## config.mk

```make
export PLATFORM = asap7
export DESIGN_NAME = cfg_bitstream_loader
export DESIGN_NICKNAME = d
export VERILOG_FILES = /design/src/rtl/tiny_fpga_pkg.sv /design/src/rtl/cfg_bitstream_loader_axis_fifo.sv /design/src/rtl/cfg_bitstream_loader.sv
export SDC_FILE = /design/constraint.sdc
export NUM_CORES = 1
export LEC_CHECK = 0
export ABC_AREA = 1
export BUFFER_PORTS_ARGS = -buffer_cell BUFx2_ASAP7_75t_R
export CAP_MARGIN = 25
export CELL_PAD_IN_SITES_DETAIL_PLACEMENT = 0
export CELL_PAD_IN_SITES_GLOBAL_PLACEMENT = 2
export CORE_MARGIN = 1.2
export CORE_UTILIZATION = 39
export CORNER = TC
export CTS_BUF_LIST = BUFx16f_ASAP7_75t_R
export DETAILED_ROUTE_END_ITERATION = 10
export GPL_TIMING_DRIVEN = 0
export PLACE_DENSITY = 0.91
export SYNTH_ARGS = -nofsm -noshare
export SYNTH_HDL_FRONTEND = slang
export SYNTH_SLANG_ARGS = --single-unit
export TNS_END_PERCENT = 5
```

## constraint.sdc

```tcl
# times in ps, capacitances in fF
create_clock -name clk -period 340 [get_ports clk]
set_clock_uncertainty 10 [all_clocks]
set_input_delay 34 -clock clk [delete_from_list [all_inputs] [get_ports clk]]
set_output_delay 34 -clock clk [all_outputs]
set_load 3 [all_outputs]
```

## src/rtl/tiny_fpga_pkg.sv

```systemverilog
// Shared types and constants for the tiny FPGA configuration path.
package tiny_fpga_pkg;

  // Loader FSM state. The encoding is 3 bits wide, so the unused codes 5..7 exist
  // and must fall back to IDLE.
  typedef enum logic [2:0] {
    ST_IDLE  = 3'd0,
    ST_ARM   = 3'd1,
    ST_SHIFT = 3'd2,
    ST_DRAIN = 3'd3,
    ST_DONE  = 3'd4
  } t_loader_state;

  // Default geometry of the 2x2 fabric.
  localparam int DEF_CLB_COUNT     = 4;
  localparam int DEF_WORDS_PER_CLB = 3;
  localparam int TOTAL_WORDS       = DEF_CLB_COUNT * DEF_WORDS_PER_CLB;

  // Width of a counter that runs 0..limit-1. The result is never below 1 bit.
  function automatic int clog2_min1(input int limit);
    return (limit <= 2) ? 1 : $clog2(limit);
  endfunction

endpackage

```

## src/rtl/cfg_bitstream_loader_axis_fifo.sv

```systemverilog
// Small synchronous FIFO that holds {tlast, tdata} between AXI-stream stages.
// A push and a pop in the same cycle are both honoured, even when the FIFO is full.
module axis_fifo #(
  parameter int DEPTH = 2,
  parameter int WIDTH = 9
) (
  input  logic             clk,
  input  logic             rst_n,
  input  logic             i_push,
  input  logic [WIDTH-1:0] i_push_data,
  output logic             o_full,
  input  logic             i_pop,
  output logic [WIDTH-1:0] o_pop_data,
  output logic             o_empty
);

  localparam int AW = (DEPTH <= 2) ? 1 : $clog2(DEPTH);

  logic [WIDTH-1:0] r_mem [DEPTH];
  logic [AW:0]      r_wr_ptr;
  logic [AW:0]      r_rd_ptr;
  logic             w_do_push;
  logic             w_do_pop;

  // The pointers carry one extra wrap bit, which separates the full case from the empty case.
  assign o_empty    = (r_wr_ptr == r_rd_ptr);
  assign o_full     = (r_wr_ptr[AW] != r_rd_ptr[AW]) &&
                      (r_wr_ptr[AW-1:0] == r_rd_ptr[AW-1:0]);
  assign w_do_pop   = i_pop && !o_empty;
  assign w_do_push  = i_push && (!o_full || w_do_pop);
  assign o_pop_data = r_mem[r_rd_ptr[AW-1:0]];

  // Pointer update. Reset empties the FIFO and discards any stored words.
  always_ff @(posedge clk) begin
    if (!rst_n) begin
      r_wr_ptr <= '0;
      r_rd_ptr <= '0;
    end else begin
      if (w_do_push) r_wr_ptr <= r_wr_ptr + 1'b1;
      if (w_do_pop)  r_rd_ptr <= r_rd_ptr + 1'b1;
    end
  end

  // Storage write. The stored data has no reset, because the pointers decide what is valid.
  always_ff @(posedge clk) begin
    if (w_do_push) r_mem[r_wr_ptr[AW-1:0]] <= i_push_data;
  end

endmodule

```

## src/rtl/cfg_bitstream_loader.sv

```systemverilog
// Deserialises an asynchronous pin-level bitstream into framed AXI-stream words
// for the fabric configuration port. It also issues the one-cycle cfg request.
module cfg_bitstream_loader
  import tiny_fpga_pkg::*;
#(
  parameter int BITSTREAM_DATA_WIDTH = 8,
  parameter int CLB_COUNT            = DEF_CLB_COUNT,
  parameter int WORDS_PER_CLB        = DEF_WORDS_PER_CLB,
  parameter int SYNC_STAGES          = 2,
  parameter int FIFO_DEPTH           = 2
) (
  input  logic                            clk,
  input  logic                            rst_n,
  input  logic                            i_load_start,
  input  logic                            i_ser_clk,
  input  logic                            i_ser_data,
  output logic                            o_cfg,
  output logic                            o_tvalid,
  input  logic                            i_tready,
  output logic [BITSTREAM_DATA_WIDTH-1:0] o_tdata,
  output logic                            o_tlast,
  output logic                            o_busy,
  output logic                            o_done,
  output logic                            o_error
);

  localparam int W  = BITSTREAM_DATA_WIDTH;
  localparam int BW = clog2_min1(W);
  localparam int WW = clog2_min1(WORDS_PER_CLB);
  localparam int FW = clog2_min1(CLB_COUNT);

  t_loader_state          r_state;
  t_loader_state          w_next;
  logic [SYNC_STAGES-1:0] r_sclk_sync;
  logic [SYNC_STAGES-1:0] r_sdat_sync;
  logic                   r_sclk_d;
  logic [W-2:0]           r_shreg;
  logic [BW-1:0]          r_bit_cnt;
  logic [WW-1:0]          r_word_cnt;
  logic [FW-1:0]          r_frame_cnt;
  logic                   r_error;
  logic                   w_edge;
  logic                   w_bit;
  logic                   w_word_done;
  logic                   w_word_last;
  logic                   w_last_word;
  logic                   w_push;
  logic [W:0]             w_push_data;
  logic                   w_full;
  logic                   w_empty;
  logic                   w_pop;
  logic [W:0]             w_pop_data;

  // Both serial inputs pass through the same number of flops, so each sampled bit
  // stays aligned with the clock edge that qualifies it.
  always_ff @(posedge clk) begin
    if (!rst_n) begin
      r_sclk_sync <= '0;
      r_sdat_sync <= '0;
      r_sclk_d    <= 1'b0;
    end else begin
      r_sclk_sync <= {r_sclk_sync[SYNC_STAGES-2:0], i_ser_clk};
      r_sdat_sync <= {r_sdat_sync[SYNC_STAGES-2:0], i_ser_data};
      r_sclk_d    <= r_sclk_sync[SYNC_STAGES-1];
    end
  end

  assign w_edge      = r_sclk_sync[SYNC_STAGES-1] & ~r_sclk_d;
  assign w_bit       = r_sdat_sync[SYNC_STAGES-1];
  assign w_word_done = (r_state == ST_SHIFT) && w_edge && (r_bit_cnt == BW'(W - 1));
  assign w_word_last = (r_word_cnt == WW'(WORDS_PER_CLB - 1));
  assign w_last_word = w_word_last && (r_frame_cnt == FW'(CLB_COUNT - 1));
  assign w_push      = w_word_done;
  assign w_push_data = {w_word_last, r_shreg, w_bit};
  assign w_pop       = o_tvalid && i_tready;

  // The AXI-stream outputs come straight from the FIFO head. tdata reads 0 while nothing is valid.
  assign o_tvalid = !w_empty;
  assign o_tdata  = o_tvalid ? w_pop_data[W-1:0] : '0;
  assign o_tlast  = o_tvalid & w_pop_data[W];
  assign o_error  = r_error;

  axis_fifo #(
    .DEPTH (FIFO_DEPTH),
    .WIDTH (W + 1)
  ) u_fifo (
    .clk         (clk),
    .rst_n       (rst_n),
    .i_push      (w_push),
    .i_push_data (w_push_data),
    .o_full      (w_full),
    .i_pop       (w_pop),
    .o_pop_data  (w_pop_data),
    .o_empty     (w_empty)
  );

  // State register.
  always_ff @(posedge clk) begin
    if (!rst_n) r_state <= ST_IDLE;
    else        r_state <= w_next;
  end

  // Next-state and Moore outputs. load_start is honoured only in IDLE or DONE.
  always_comb begin
    w_next = r_state;
    o_cfg  = 1'b0;
    o_busy = 1'b0;
    o_done = 1'b0;
    case (r_state)
      ST_IDLE:  if (i_load_start) w_next = ST_ARM;
      ST_ARM: begin
        o_cfg  = 1'b1;
        o_busy = 1'b1;
        w_next = ST_SHIFT;
      end
      ST_SHIFT: begin
        o_busy = 1'b1;
        if (w_word_done && w_last_word) w_next = ST_DRAIN;
      end
      ST_DRAIN: begin
        o_busy = 1'b1;
        if (w_empty) w_next = ST_DONE;
      end
      ST_DONE: begin
        o_done = 1'b1;
        if (i_load_start) w_next = ST_ARM;
      end
      default:  w_next = ST_IDLE;
    endcase
  end

  // Shift register and framing counters. They clear on ARM and advance only on edges
  // detected in SHIFT. Dropped words still advance the counters, so framing keeps
  // following the serial stream.
  always_ff @(posedge clk) begin
    if (!rst_n || r_state == ST_ARM) begin
      r_shreg     <= '0;
      r_bit_cnt   <= '0;
      r_word_cnt  <= '0;
      r_frame_cnt <= '0;
    end else if (r_state == ST_SHIFT && w_edge) begin
      r_shreg <= {r_shreg[W-3:0], w_bit};
      if (r_bit_cnt == BW'(W - 1)) begin
        r_bit_cnt <= '0;
        if (w_word_last) begin
          r_word_cnt <= '0;
          if (!w_last_word) r_frame_cnt <= r_frame_cnt + FW'(1);
        end else begin
          r_word_cnt <= r_word_cnt + WW'(1);
        end
      end else begin
        r_bit_cnt <= r_bit_cnt + BW'(1);
      end
    end
  end

  // Sticky overflow flag. It is set when a word is pushed into a full FIFO that is not
  // popping in the same cycle, and it clears when a new load is armed.
  always_ff @(posedge clk) begin
    if (!rst_n || r_state == ST_ARM) r_error <= 1'b0;
    else if (w_push && w_full && !w_pop) r_error <= 1'b1;
  end

endmodule

```

Yosys cells after proc, flatten, opt, wreduce, memory -nomap -nowiden
Memories as Yosys holds them, arrays and structs flattened. A register that Yosys moved wholly into a read port is not among the register bits.
Index checks and enable logic that the tools add are counted.
- reduce and logical (&&, ||, !) cells: 22
- equality and inequality tests: 13
- add/subtract/negate cells: 5
- muxes and demuxes: 14
- bitwise operators: 4
- operators with widths (kind ; number):
    3-bit two-way mux ; 4
    3-bit one-hot mux with 4 select lines ; 1
    1-bit logical AND ; 10
    2-bit by 1-bit adder with 2-bit output (second input constant) ; 4
    8-bit two-way mux ; 1
    1-bit two-way mux ; 7
    3-bit by 2-bit equality test with 1-bit output (second input constant) ; 2
    3-bit equality test (second input constant) ; 2
    2-bit equality test (second input constant) ; 2
    1-bit zero test ; 4
    2-bit by 1-bit != test with 1-bit output (second input constant) ; 2
    4-bit AND reduction ; 1
    3-bit by 1-bit adder with 3-bit output (second input constant) ; 1
    3-bit by 1-bit equality test with 1-bit output (second input constant) ; 1
    3-bit zero test ; 1
    3-bit AND reduction ; 1
    3-bit OR reduction ; 1
    1-bit bitwise AND ; 2
    2-bit equality test ; 1
    1-bit logical OR ; 2
    2-bit two-way mux ; 1
    2-bit != test (second input constant) ; 1
    1-bit inverter ; 2
    2-bit AND reduction ; 1
    other kinds (3) ; 3
- memories kept: 1
- memory bits (writable): 18
- output and inout port bits: 14
- bits in registers: 27
- word-level logic and storage cells: 70
- memory list (name ; depth ; width ; rd ports ; clocked after memory_dff ; wr ports ; RTL line ; RTL):
    u_fifo.r_mem ; 2 ; 9 ; 1 ; 1 ; 1 ; cfg_bitstream_loader_axis_fifo.sv:19 ; logic [WIDTH-1:0] r_mem [DEPTH];

Longest topological paths before layout
- depth after elaboration: 8
- gate-level depth with buffers: 9
- gate-level depth less buffers: 8

By module
Synthesis repeated with hierarchy kept, for this count alone.
- cells, all modules: 263
- area total of the unflattened synthesis: 33.898 um^2
- by module, submodules not included (module ; sequential area each (um^2) ; area an instance (um^2) ; cells an instance ; times used):
    axis_fifo ; 6.707 ; 17.088 ; 130 ; 1
    cfg_bitstream_loader ; 6.707 ; 16.811 ; 133 ; 1

Least setup slack after synthesis
Ideal clock, no wire load.
- path type: register to register
- start point: register r_state[1]
- end point: memory u_fifo.r_mem[1][0]
- data required time: 309.5 ps
- buffers on the path: 1
- cell stages (with the launch flop): 10
- slack: 23.7 ps
- arrival time: 285.8 ps
- cells stage by stage: DFFHQNx1 > INVx2 > NAND3x2 > NOR2x2 > NAND2x2 > NOR2x2 > BUFx12f > NAND2x2 > NOR2x1 > NOR2x1
- word-level cells in the longest chain between the ends: 6
- ends and longest elaborated chain (what ; RTL line ; RTL):
    from (decl) ; cfg_bitstream_loader.sv:32 ; t_loader_state r_state;
    from (signal assigned) ; cfg_bitstream_loader.sv:100 ; else r_state <= w_next;
    3-bit by 2-bit equality test with 1-bit output ; cfg_bitstream_loader.sv:70 ; assign w_word_done = (r_state == ST_SHIFT) && w_edge && (r_bit_cnt == BW'(W - 1));
    1-bit logical AND (2 in series) ; cfg_bitstream_loader.sv:70 ;
    1-bit logical AND ; cfg_bitstream_loader_axis_fifo.sv:30 ; assign w_do_push = i_push && (!o_full || w_do_pop);
    1-bit two-way mux ; cfg_bitstream_loader_axis_fifo.sv:46 ; if (w_do_push) r_mem[r_wr_ptr[AW-1:0]] <= i_push_data;
    1-bit two-way mux (not written as such) ; cfg_bitstream_loader_axis_fifo.sv:46 ;
    to (decl) ; cfg_bitstream_loader_axis_fifo.sv:19 ;
Every way passes these cells.

Worst setup path after layout
- start point: register u_fifo.r_wr_ptr[0]
- end point: output port o_tdata[6]
- word-level cells in the longest chain between the ends: 2
- ends and longest elaborated chain (what ; RTL line ; RTL):
    from (decl) ; cfg_bitstream_loader_axis_fifo.sv:20 ; logic [AW:0] r_wr_ptr;
    from (signal assigned) ; cfg_bitstream_loader_axis_fifo.sv:39 ; if (w_do_push) r_wr_ptr <= r_wr_ptr + 1'b1;
    2-bit equality test ; cfg_bitstream_loader_axis_fifo.sv:26 ; assign o_empty = (r_wr_ptr == r_rd_ptr);
    8-bit two-way mux ; cfg_bitstream_loader.sv:79 ; assign o_tdata = o_tvalid ? w_pop_data[W-1:0] : '0;
    to (decl) ; cfg_bitstream_loader.sv:20 ; output logic [BITSTREAM_DATA_WIDTH-1:0] o_tdata,
Every way passes these cells.

==> qor.log <==
[detailed_routing] total wire length 493 µm
[timing] share of the clock period used by the worst path 95.38%
[detailed_routing] total via count after detailed routing 2050
[worst_setup_path] stages on the worst setup path 8
[worst_setup_path] endpoint of the most critical register-to-register path u_fifo.r_mem[1][1]
[synth] post-synthesis instance total 272
[clock_network] source-to-sink clock delay at the later pin of the worst-skew pair 42 ps
[timing] unrepaired setup endpoints after global routing false
[finish] area occupied by registers 13.41 µm²
[finish] area grow syn2layout 15.34%
[hold_path] path class of the lowest-slack min-delay path in -> reg
[worst_setup_path] Slowest-stage cell, CP DFFHQNx1
[detailed_routing] number of optimization iterations in the first detailed-route pass 2
[place] total of buffers placed on input and output ports 19
[clock_network] root buffer cell BUFx16f
[clock_network] CTS tree built
[detailed_routing] Iteration-0 DRC Markers 29
[synth] number of distinct library cells after synthesis 23
[synth] Post-Syn Area per Cell 0.1237 µm²
[worst_setup_path] Top Family by Delay on Critical Path buffers and inverters
[worst_setup_path] critical path endpoint o_tdata[6]
[pwr] maximum vdd ir drop 4.768 mV
[pwr] leakage power 37.71 nW
[floorplanning] Die Area 136.6 µm²
[pwr] total power 0.3570 mW
[timing] max frequency 3084 MHz
[worst_setup_path] Critical Path Source u_fifo.r_wr_ptr[0]
[clock_network] number of buffers inserted during clock tree synthesis 5
[detailed_routing] M3 layer wire length in the routed design 238 µm
[timing] Slew @ Worst Pin 104.2 ps
[clock_network] number of hold buffers added after CTS 0
[grt] pin count of the biggest net entering global routing 14
[detailed_routing] routed length on M2 216 µm
[grt] overall overflow remaining after global route 0
[synth] syn_nets 278
[worst_setup_path] register-to-register path setup slack 21 ps
[worst_setup_path] worst stage delay on the critical path 49 ps
[clock_network] sinks on the clock net 46
[run_status] run status completed
[clock_network] clock-pin slew on the worst setup and hold paths 13 ps
[detailed_routing] routed wl M4 24 µm
[job] count of max-cap constraint violations 0
[worst_setup_path] sort of element at the start of the critical path flip-flop
[grt] GRT Total Usage 4.758%
[worst_setup_path] largest driver fanout on the critical path 10
[place] gpl congestion 0.5264
[synth] total standard cell area after synthesis 33.65 µm²
[timing] Hold Violations, Final 0
[worst_setup_path] Critical Path Sink Type output port
[finish] post-route non-filler standard cell count 365
[floorplanning] standard-cell rows 33
[floorplanning] Die W 11.69 µm
[finish] filler cell count in the final layout 450
[place] sum of net half-perimeters after detailed placement 374.2 µm
[synth] portion of the post-synthesis area used by sequential elements 39.86%
[grt] via count of the first global-routing pass 1948
[hold_path] worst hold path startpoint i_ser_data
[grt] global-route wire length before repair 855 µm
[place] total placed cells including tap cells 357
[clock_network] maximum clock path buffer count 2
[synth] leading register cell type out of synthesis DFFHQNx1
[floorplanning] Initial Util 40.90%
[detailed_routing] post-detailed-route count of antenna-violating nets 0
[synth] Yosys reg bits 46
[timing] time the final worst path needs with I/O delays and setup 324.3 ps
[worst_setup_path] launch point of the worst reg-to-reg path r_state[1]
[pwr] total power divided by cell area 9198 nW/µm²
[worst_setup_path] critical path required time 296 ps
[timing] final-report setup violation count 0
[worst_setup_path] CP Cell Sequence BUFx3 -> XNOR2x2 -> INVx1 -> NOR2x1 -> INVx1 -> BUFx3 -> AND2x2 -> BUFx2
[floorplanning] core region area 82.27 µm²
[finish] number of nets in the finished design 305
[worst_setup_path] type of the worst setup path reg -> out
[timing] max-slew violations 0
[finish] area used by multi-input combinational logic 17.12 µm²
[synth] share of async-settable or async-resettable flops after synthesis 0%
[detailed_routing] DRC Markers 0
[finish] Inserted Diodes 0
[detailed_routing] routed length per placed instance 1.351 µm
[clock_network] H-tree Lvls 2
[worst_setup_path] number of buffers and inverters on the critical path 5
[finish] share of post-route cells with drive strength above 1 24.41%
[synth] Ys Warns 1
[worst_setup_path] depth of the worst register-to-register path 9
[floorplanning] height of the die 11.69 µm
[timing] Min Hold Slack 1.635 ps
[timing] Relative slew margins 67.45%
[floorplanning] number of placed I/O pins 20
[worst_setup_path] worst path arrival time 280 ps
[place] setup slack after placement -4.905 ps
[timing] worst setup margin 15.72 ps
[detailed_routing] per-cell via count in the routed design 5.616
## cell usage in the layout, fill, tap and decap left out, types with 4 or more instances in the layout
master and count:
NOR2x1 53, INVx1 46, DFFHQNx1 46, AOI21x1 27
BUFx2 25, AO21x1 17, NAND2x1 14, AND2x2 12
OA211x2 8, AND3x1 7, OAI21x1 6, OR3x1 5
BUFx16f 5, NOR3x1 4, OA21x2 4
## worst min-delay path by stage
stage	to	slack [ps]	cells after the start
after floorplan	r_state[0]	24	2
after global placement	r_sdat_sync[1]	39	1
after detailed placement	r_sdat_sync[1]	40	1
after CTS	r_sclk_sync[0]	2	2
after global routing	r_sdat_sync[0]	1	2
final	r_sdat_sync[0]	2	2
## report_power, final
| group | internal [mW] | total, mW | switching [mW] | leakage (nW) |
|---|---|---|---|---|
| Clock | 0.103 | 0.164 | 0.0610 | 2.69 |
| Combinational | 0.0101 | 0.0257 | 0.0156 | 24.9 |
| Sequential | 0.165 | 0.167 | 0.00186 | 10.1 |
| Total | 0.278 | 0.357 | 0.0785 | 37.7 |
## registers in the layout (all words and copies together) (netlist names), 2 cells and up, named ones only
signal,count
u_fifo.r_mem,18
u_fifo.r_wr_ptr,2
r_word_cnt,2
r_state,3
r_frame_cnt,2
r_sclk_sync,2
u_fifo.r_rd_ptr,2
r_shreg,7
r_bit_cnt,3
r_sdat_sync,2
## routing by layer
metal	GRT usage (%)	vias to the layer above	share of wire [%]
M3	9.501	47	48
M2	10.56	1091	44
M5	1.479	0	2.6
M4	1.609	14	4.9
M7	0	-	0
M1	-	898	-
M6	0	0	0
## through the flow
step / TNS (ps) / utilization (%) / cell area [µm²]
finish: 0 / 47.17 / 38.81
global route: 0 / 47.17 / 38.81
CTS: 0 / 47.16 / 38.80
detailed placement: -35.70 / 44.92 / 36.96
global placement: -20.98 / 44.92 / 36.96
floorplan: 0 / - / 33.65
## Yosys cell counts (all sizes together) (4+ instances only)
library cell | number | area, µm²
NAND2 | 17 | 1.662
AND2 | 12 | 1.050
OAI21 | 6 | 0.6998
DFFHQN | 46 | 13.41
NOR2 | 55 | 4.928
AO21 | 17 | 1.487
AOI21 | 27 | 3.149
INV | 48 | 2.129
OA211 | 8 | 0.9331
BUF | 10 | 0.9914
OR3 | 5 | 0.4374
AND3 | 7 | 0.6124
NOR3 | 4 | 0.6415
OA21 | 4 | 0.4082
## logic make-up (layout without fill, tap and decap cells)
group | after synthesis | count (layout) | share of synthesized area, %
AND/OR/NAND/NOR | 101 | 101 | 28.60
AO/OA/AOI/OAI | 63 | 63 | 20.36
buffers and inverters | 58 | 85 | 9.272
flip-flops | 46 | 46 | 39.86
XOR/XNOR | 4 | 4 | 1.906
## worst reg2reg max path: cells and delay by family, from the launching register on
family                 cells  stage delay (ps)
buffers and inverters      2               47
and+or+nand+nor            7              176
DFF                        1               71
## area by class of cell
cell class,instances,share of cell area (%)
well taps,66,4.959
inverters,48,5.485
multi-input cells,168,44.10
repair buffers,20,3.794
clock buffers,5,4.132
flip-flops and latches,46,34.56
clock inverters,2,0.3381
plain buffers,10,2.630
## what timing repair did
item / CTS / global route
endpoints found under the setup margin: 13 / 9
gates resized for setup: 1 / 1
setup buffers: 1 / 0
hold endpoints to repair: 0 / 0
Power figures use the tool's default switching activity.
